`src/rtl/rnn_char_sequencer_if.sv`:
```
// rnn_char_sequencer_if: register-port bus between the sequencer and the rnn core.
// Ports (signals):
//   write  strobe, master->slave     read   strobe, master->slave
//   addr   32-bit register address   wdata  32-bit write data
//   rdata  32-bit read data, slave->master, valid the cycle after read
interface rnn_char_sequencer_if;
    logic        write;
    logic        read;
    logic [31:0] addr;
    logic [31:0] wdata;
    logic [31:0] rdata;
    modport master (output write, read, addr, wdata, input rdata);
    modport slave  (input write, read, addr, wdata, output rdata);
endinterface

```
`src/rtl/rnn_char_sequencer.sv`:
```
// rnn_char_sequencer: feeds embedded characters into an rnn core and returns its dense result.
// Ports:
//   clk, rst_n                         clock, asynchronous active-low reset
//   char_valid/ready/data/last         character stream from the host
//   tab_write/addr/data                embedding-table write port, addr = {index, element}
//   rnn                                register-port bus master towards the rnn
//   busy, result, result_valid         status and dense-layer output to the host
module rnn_char_sequencer #(
    parameter int VOCAB  = 64,
    parameter int IDX_W  = 6,
    parameter int DATA_W = 16
) (
    input  logic                clk,
    input  logic                rst_n,
    input  logic                char_valid,
    output logic                char_ready,
    input  logic [IDX_W-1:0]    char_data,
    input  logic                char_last,
    input  logic                tab_write,
    input  logic [IDX_W:0]      tab_addr,
    input  logic [DATA_W-1:0]   tab_data,
    rnn_char_sequencer_if.master rnn,
    output logic                busy,
    output logic [DATA_W-1:0]   result,
    output logic                result_valid
);
    typedef enum logic [3:0] {IDLE, EMB0, EMB1, STEP, POLL, CHK, DENSE, DPOLL, DCHK, RES, RCAP} state_t;
    state_t state, state_nx;
    logic [DATA_W-1:0] tab [VOCAB*2];
    logic [DATA_W-1:0] e0, e1;
    logic last, accept, unused_rdata;
    assign char_ready   = state == IDLE;
    assign busy         = !char_ready;
    assign accept       = char_valid && char_ready;
    assign unused_rdata = ^rnn.rdata[31:DATA_W];
    always_ff @(posedge clk or negedge rst_n) begin
        if (!rst_n) begin
            for (int i = 0; i < VOCAB*2; i++) tab[i] <= '0;
        end else if (tab_write) begin
            tab[tab_addr] <= tab_data;
        end
    end
    // Elements are captured from the pre-write table contents, so a write in the
    // acceptance cycle only affects later lookups.
    always_ff @(posedge clk or negedge rst_n) begin
        if (!rst_n) begin
            state        <= IDLE;
            e0           <= '0;
            e1           <= '0;
            last         <= 1'b0;
            result       <= '0;
            result_valid <= 1'b0;
        end else begin
            state <= state_nx;
            if (accept) begin
                e0           <= tab[{char_data, 1'b0}];
                e1           <= tab[{char_data, 1'b1}];
                last         <= char_last;
                result_valid <= 1'b0;
            end
            if (state == RCAP) begin
                result       <= rnn.rdata[DATA_W-1:0];
                result_valid <= 1'b1;
            end
        end
    end
    always_comb begin
        state_nx  = state;
        rnn.write = 1'b0;
        rnn.read  = 1'b0;
        rnn.addr  = '0;
        rnn.wdata = '0;
        case (state)
            IDLE:  state_nx = accept ? EMB0 : IDLE;
            EMB0:  begin rnn.write = 1'b1; rnn.addr = 32'd1; rnn.wdata = {16'd0, e0}; state_nx = EMB1; end
            EMB1:  begin rnn.write = 1'b1; rnn.addr = 32'd1; rnn.wdata = {16'd1, e1}; state_nx = STEP; end
            STEP:  begin rnn.write = 1'b1; state_nx = POLL; end
            POLL:  begin rnn.read = 1'b1; state_nx = CHK; end
            CHK:   state_nx = !rnn.rdata[0] ? POLL : last ? DENSE : IDLE;
            DENSE: begin rnn.write = 1'b1; rnn.addr = 32'd7; state_nx = DPOLL; end
            DPOLL: begin rnn.read = 1'b1; state_nx = DCHK; end
            DCHK:  state_nx = rnn.rdata[1] ? RES : DPOLL;
            RES:   begin rnn.read = 1'b1; rnn.addr = 32'd7; state_nx = RCAP; end
            RCAP:  state_nx = IDLE;
            default: state_nx = IDLE;
        endcase
    end
endmodule

```
`src/flat_wrapper.sv`:
```
// flat-port wrapper written by rule: the top's interface ports become plain ports
module rnn_char_sequencer_flat 
#(
    parameter int VOCAB  = 64,
    parameter int IDX_W  = 6,
    parameter int DATA_W = 16
)
  (clk, rst_n, char_valid, char_ready, char_data, char_last, tab_write, tab_addr, tab_data, busy, result, result_valid, rnn_write, rnn_read, rnn_addr, rnn_wdata, rnn_rdata);
  rnn_char_sequencer_if rnn_i ();
  input  logic clk;
  input  logic rst_n;
  input  logic char_valid;
  output logic char_ready;
  input  logic [IDX_W-1:0] char_data;
  input  logic char_last;
  input  logic tab_write;
  input  logic [IDX_W:0] tab_addr;
  input  logic [DATA_W-1:0] tab_data;
  output logic busy;
  output logic [DATA_W-1:0] result;
  output logic result_valid;
  output wire logic [$bits(rnn_i.write)-1:0] rnn_write;
  output wire logic [$bits(rnn_i.read)-1:0] rnn_read;
  output wire logic [$bits(rnn_i.addr)-1:0] rnn_addr;
  output wire logic [$bits(rnn_i.wdata)-1:0] rnn_wdata;
  input wire logic [$bits(rnn_i.rdata)-1:0] rnn_rdata;
  assign rnn_write = rnn_i.write;
  assign rnn_read = rnn_i.read;
  assign rnn_addr = rnn_i.addr;
  assign rnn_wdata = rnn_i.wdata;
  assign rnn_i.rdata = rnn_rdata;
  rnn_char_sequencer #(.VOCAB(VOCAB), .IDX_W(IDX_W), .DATA_W(DATA_W)) u_core (.clk(clk), .rst_n(rst_n), .char_valid(char_valid), .char_ready(char_ready), .char_data(char_data), .char_last(char_last), .tab_write(tab_write), .tab_addr(tab_addr), .tab_data(tab_data), .rnn(rnn_i), .busy(busy), .result(result), .result_valid(result_valid));
endmodule
```
`config.mk`:
```
export PLATFORM = ihp-sg13g2
export DESIGN_NAME = rnn_char_sequencer_flat
export DESIGN_NICKNAME = d
export VERILOG_FILES = /design/src/rtl/rnn_char_sequencer_if.sv /design/src/rtl/rnn_char_sequencer.sv /design/src/flat_wrapper.sv
export SDC_FILE = /design/constraint.sdc
export NUM_CORES = 2
export LEC_CHECK = 0
export BUFFER_PORTS_ARGS = -buffer_cell sg13g2_buf_1
export CAP_MARGIN = 20
export CORE_AREA = 24 24 479 822
export CTS_CLUSTER_DIAMETER = 60
export DETAILED_ROUTE_END_ITERATION = 10
export DIE_AREA = 0 0 503 846
export PLACE_DENSITY = 0.68
export SYNTH_ARGS = -nofsm -noshare
export SYNTH_HDL_FRONTEND = slang
export SYNTH_SLANG_ARGS = --single-unit
```
`constraint.sdc`:
```
create_clock -name clk -period 3.7 [get_ports clk]
set_input_delay 0.185 -clock clk [delete_from_list [all_inputs] [get_ports clk]]
set_output_delay 0.185 -clock clk [all_outputs]
set_load 0.03 [all_outputs]
```
## After elaboration in Yosys (flattened, before gate mapping)

Index checks and enable logic that the tools add are counted.

- Flip-flop bits (word level): 2102
- Output and inout port bits: 85
- Bits of input ports: 66
- Word-level logic and storage cells: 180

- Bitwise operators: 3
- Eq/ne operators: 10
- $lt $le $gt $ge: 4
- Reduce and logical (&&, ||, !) cells: 9
- Mux-type cells: 20

Operators by type and width:

| cell | count |
|---|---|
| $bwmux 2048 | 1 |
| $bmux 16 s7 | 2 |
| $demux 16 s7 | 1 |
| $mux 16 | 5 |
| $pmux 4 s10 | 1 |
| $pmux 17 s2 | 1 |
| $ge 8x8->1 const B | 3 |
| $not 7->8 | 3 |
| $eq 4x3->1 const B | 4 |
| $eq 4x4->1 const B | 3 |
| $eq 4x2->1 const B | 2 |
| $lt 8x1->1 const B | 1 |
| $mux 4 | 2 |
| $pmux 3 s2 | 1 |
| $mux 1 | 5 |
| $eq 4x1->1 const B | 1 |
| $logic_not 4->1 | 1 |
| $reduce_or 2->1 | 2 |
| $reduce_or 4->1 | 1 |
| $mux 3 | 1 |
| $reduce_or 3->1 | 1 |
| $logic_and 1x1->1 | 2 |
| $reduce_bool 2->1 | 1 |
| $logic_not 1->1 | 1 |

## Depth between registers and ports, before layout

- Word-level depth: 6
- Gate-level depth with buffers: 12
- Mapped depth without buffers: 8

## Worst setup path after synthesis

Ideal clock, no wire load.

- Path type: reg-to-reg
- Start point: register u_core.state[3]
- End point: register u_core.e1[14]
- Required time: 3.573 ns
- Buffers on the path: 4
- Clock period less this slack: 1.527 ns
- Arrival: 1.400 ns
- Library setup time: 0.127 ns
- Cell stages (with the launch flop): 13
- Setup slack: 2.173 ns
- Path through: dfrbpq_1 -> buf_16 -> nor2_2 -> nand3b_1 -> inv_4 -> and2_2 -> buf_8 -> and2_1 -> buf_8 -> buf_16 -> o21ai_1 -> nand2b_1 -> o21ai_1

- Cells in the longest elaborated chain, start to end: 2

RTL lines:

| element | line | source |
|---|---|---|
| from (decl) | rnn_char_sequencer.sv:28 | `state_t state, state_nx;` |
| from (signal assigned) | rnn_char_sequencer.sv:54 | `state <= state_nx;` |
| $logic_not 4->1 | rnn_char_sequencer.sv:32 | `assign char_ready = state == IDLE;` |
| net char_ready | flat_wrapper.sv:13 | `output logic char_ready;` |
| $logic_and 1x1->1 | rnn_char_sequencer.sv:34 | `assign accept = char_valid && char_ready;` |
| to (signal assigned) | rnn_char_sequencer.sv:57 | `e1 <= tab[{char_data, 1'b1}];` |
| to (decl) | rnn_char_sequencer.sv:30 | `logic [DATA_W-1:0] e0, e1;` |

The timed path passes the listed nets, and every way through them passes these cells.
A chain may end at the register's enable or synchronous reset.

## Final worst setup path

- Start point: input port char_data[4]
- End point: register u_core.e1[13]

- Cells in the longest elaborated chain, start to end: 4

RTL lines:

| element | line | source |
|---|---|---|
| from (decl) | flat_wrapper.sv:14 | `input logic [IDX_W-1:0] char_data;` |
| $not 7->8 (implied by the code) | rnn_char_sequencer.sv:57 |  |
| $bmux 16 s7 | rnn_char_sequencer.sv:57 |  |
| $mux 16 (implied by the code) (2 in a row) | rnn_char_sequencer.sv:57 |  |

Every way passes these cells. The select of a mux whose other input is x is not followed.

==> out/metrics.csv <==
metric,value,unit
fp.dieH,846,µm
max_cap_violations,0,
grt_overflow,0,
arrival,2950,ps
dr_wl_metal4,22.8,mm
period_share,71.5,%
required,4000,ps
clk_latency,430,ps
cp_num_buf_inv,4,
wl_metal2,220,mm
io_buffer_count,90,
crit_type,input port to register,
rsz0062_at_grt,no,
end_kind,register,
wl_metal3,157,mm
cts.clk_slew.worst_paths,20,ps
synthCells,6557,
die_w,503,µm
slowest_stage,nor2b_1,
antenna_found_initial,17,
start_util,49.9,%
status,completed,
fin_tns_setup,0,ps
fin_crit,2650,ps
core_area,0.361,mm²
drv_slew,0,
wl,400,mm
powerDensity,310,mW/mm²
grt_usage,11.8,%
worst_pin_slew,1180,ps
setup_viol,0,
io_pins,151,
skew,13.0,ps
synth_top_area_cell,dfrbpq_1,
irDropWorstVdd,4.98,mV
cp_cell_sequence,buf_1 > buf_1 > nor2b_1 > buf_2 > buf_1 > a22oi_1 > nor2_1 > o21ai_1,
critPathMostFrequentCell,buf_1,
grt_pass1_vias,63100,
clock-sinks,2102,
cp_max_fo,8,
cts_buffers,337,
die-area,0.426,mm²
cts_tree,built,
placed_area,0.181,mm²
synth.area.top_cells,"dfrbpq_1 57%, mux2_1 23%, mux4_1 10%",
syn2layout_area_growth,10.7,%
fmax,378,MHz
vias,60400,
ant_nets,0,
power.leakage,11.7,µW
rows,210,
slowest_delay,920,ps
gp_congestion,0.510,
layout-drive-gt1-share,7.35,%
syn-mean-instance-area,27.4,µm²
synth_cell_type_count,33,
grt_pass1_wl,567,mm
drt_iter0_drc,4282,
drt-pass1-iter-count,5,
viasPerCell,7.94,
start_kind,input port,
taps,0,
yosysWarningCount,1,
hold_violations,0,
postCtsSetupBuffers,0,
hpwl,305,mm
fin_area,0.199,mm²
cts_buffer_depth,4,
drc,0,
grt_max_degree,9,
crit_family,buffers and inverters,
cts_max_level,6,
drv_fanout,0,
yosysTopAreaCellShare,57.2,%
clockRootBuffer,buf_16,
yosys_register_bits,2102,
fin_nets,7616,
hp-class,input port to register,
netlist_area,0.180,mm²
wl_per_cell,52.5,µm
seq_area_frac_synth,57.2,%
relSlewSlack,53.0,%
whs,222,ps
cell usage in the layout, fill, tap and decap left out, types with 3 or more instances in the layout:
cell type,instances
a21oi_1,21
a221oi_1,20
a22oi_1,90
and2_1,20
and3_1,3
buf_1,1261
buf_16,393
buf_2,128
buf_4,11
buf_8,12
dfrbpq_1,2102
dlygate4sd3_1,19
inv_1,44
mux2_1,2234
mux4_1,477
nand2_1,70
nand2_2,4
nand2b_1,99
nand3_1,47
nand3b_1,5
nand4_1,27
nor2_1,234
nor2_2,4
nor2b_1,23
nor3_1,12
nor4_1,6
o21ai_1,148
or2_1,10
or4_1,33
tielo,44
cell families after synthesis:
family / synth area share (%)
AOI/OAI and AO/OA: 1.57
buffers and inverters: 5.68
DFF: 57.2
muxes: 32.6
other: 0.00403
and+or+nand+nor: 2.88
per-stage QoR:
step | util, % | worst slack [ps] | cells | power [µW]
6_report | 55.2 | 1050 | 7611 | 61800
5_1_grt | 55.2 | 809 | 7611 | 63000
3_5_place_dp | 50.2 | 655 | 7192 | 39200
4_1_cts | 55.2 | 895 | 7610 | 61700
3_3_place_gp | 50.2 | 635 | 7192 | 39000
2_1_floorplan | - | 2170 | 6600 | 37400
synthesized netlist by cell type:
cell      number
nor2b_1       23
a21o_1         2
dfrbpq_1    2102
inv_4          2
a221oi_1      20
and3_1         3
buf_2        145
nand3b_1       5
o21ai_1      148
nor2_1       234
nand2_1       70
nand4_1       27
buf_1        302
nor2b_2        2
tielo          1
and2_2         1
nand3_1       47
buf_16         5
a22oi_1       90
inv_1         41
or2_1         10
nor2_2         4
mux2_1      2234
mux4_1       477
nand2b_1      99
nand2_2        4
and2_1        20
buf_4        266
nor3_1        12
buf_8        101
a21oi_1       21
nor4_1         6
or4_1         33
where the power goes:
| group | total [µW] | switching [µW] | internal, µW |
|---|---|---|---|
| Sequential | 34400 | 812 | 33600 |
| Combinational | 4610 | 2370 | 2240 |
| Clock | 22800 | 7350 | 15400 |
metal layers:
layer,part of all wire (%),GRT usage [%]
Metal4,5.7,1.19
Metal3,39,16.4
Metal2,55,30.8
Metal5,0.090,0.0167
layout make-up:
type                       instances  area, µm²
multi-input combinational       3592      66700
antenna                            1       5.44
tie                               44        319
sequential                      2102     103000
timing repair buffer            1430      11000
fill                           17100     162000
inverter                          43        245
clock inverter                     5       30.8
clock buffer                     394      17900
registers in the layout, summed over array words and instances (netlist names):
name                 count
u_core.tab            2048
u_core.e1               16
u_core.state             4
u_core.result           16
u_core.last              1
u_core.result_valid      1
u_core.e0               16
path summary, 6_finish.rpt:
check                                    startpoint                  end  slack (ps)  depth (start not counted)
max in group asynchronous                     rst_n      u_core.tab[600]        2050                          6
worst min register to register  u_core.result_valid  u_core.result_valid         310                          1
worst max-delay path                   char_data[4]        u_core.e1[13]        1050                          8
worst max register to register      u_core.state[3]        u_core.e1[15]        1480                          9
worst min-delay path                    tab_data[8]      u_core.tab[168]         220                          2
min in group asynchronous                     rst_n     u_core.tab[1961]         500                          2
timing repair:
item	CTS	global route
hold buffers	19	0
gates resized for setup	0	0
hold endpoints to repair	22	0
Note: power is estimated with default switching activity, not from simulation.
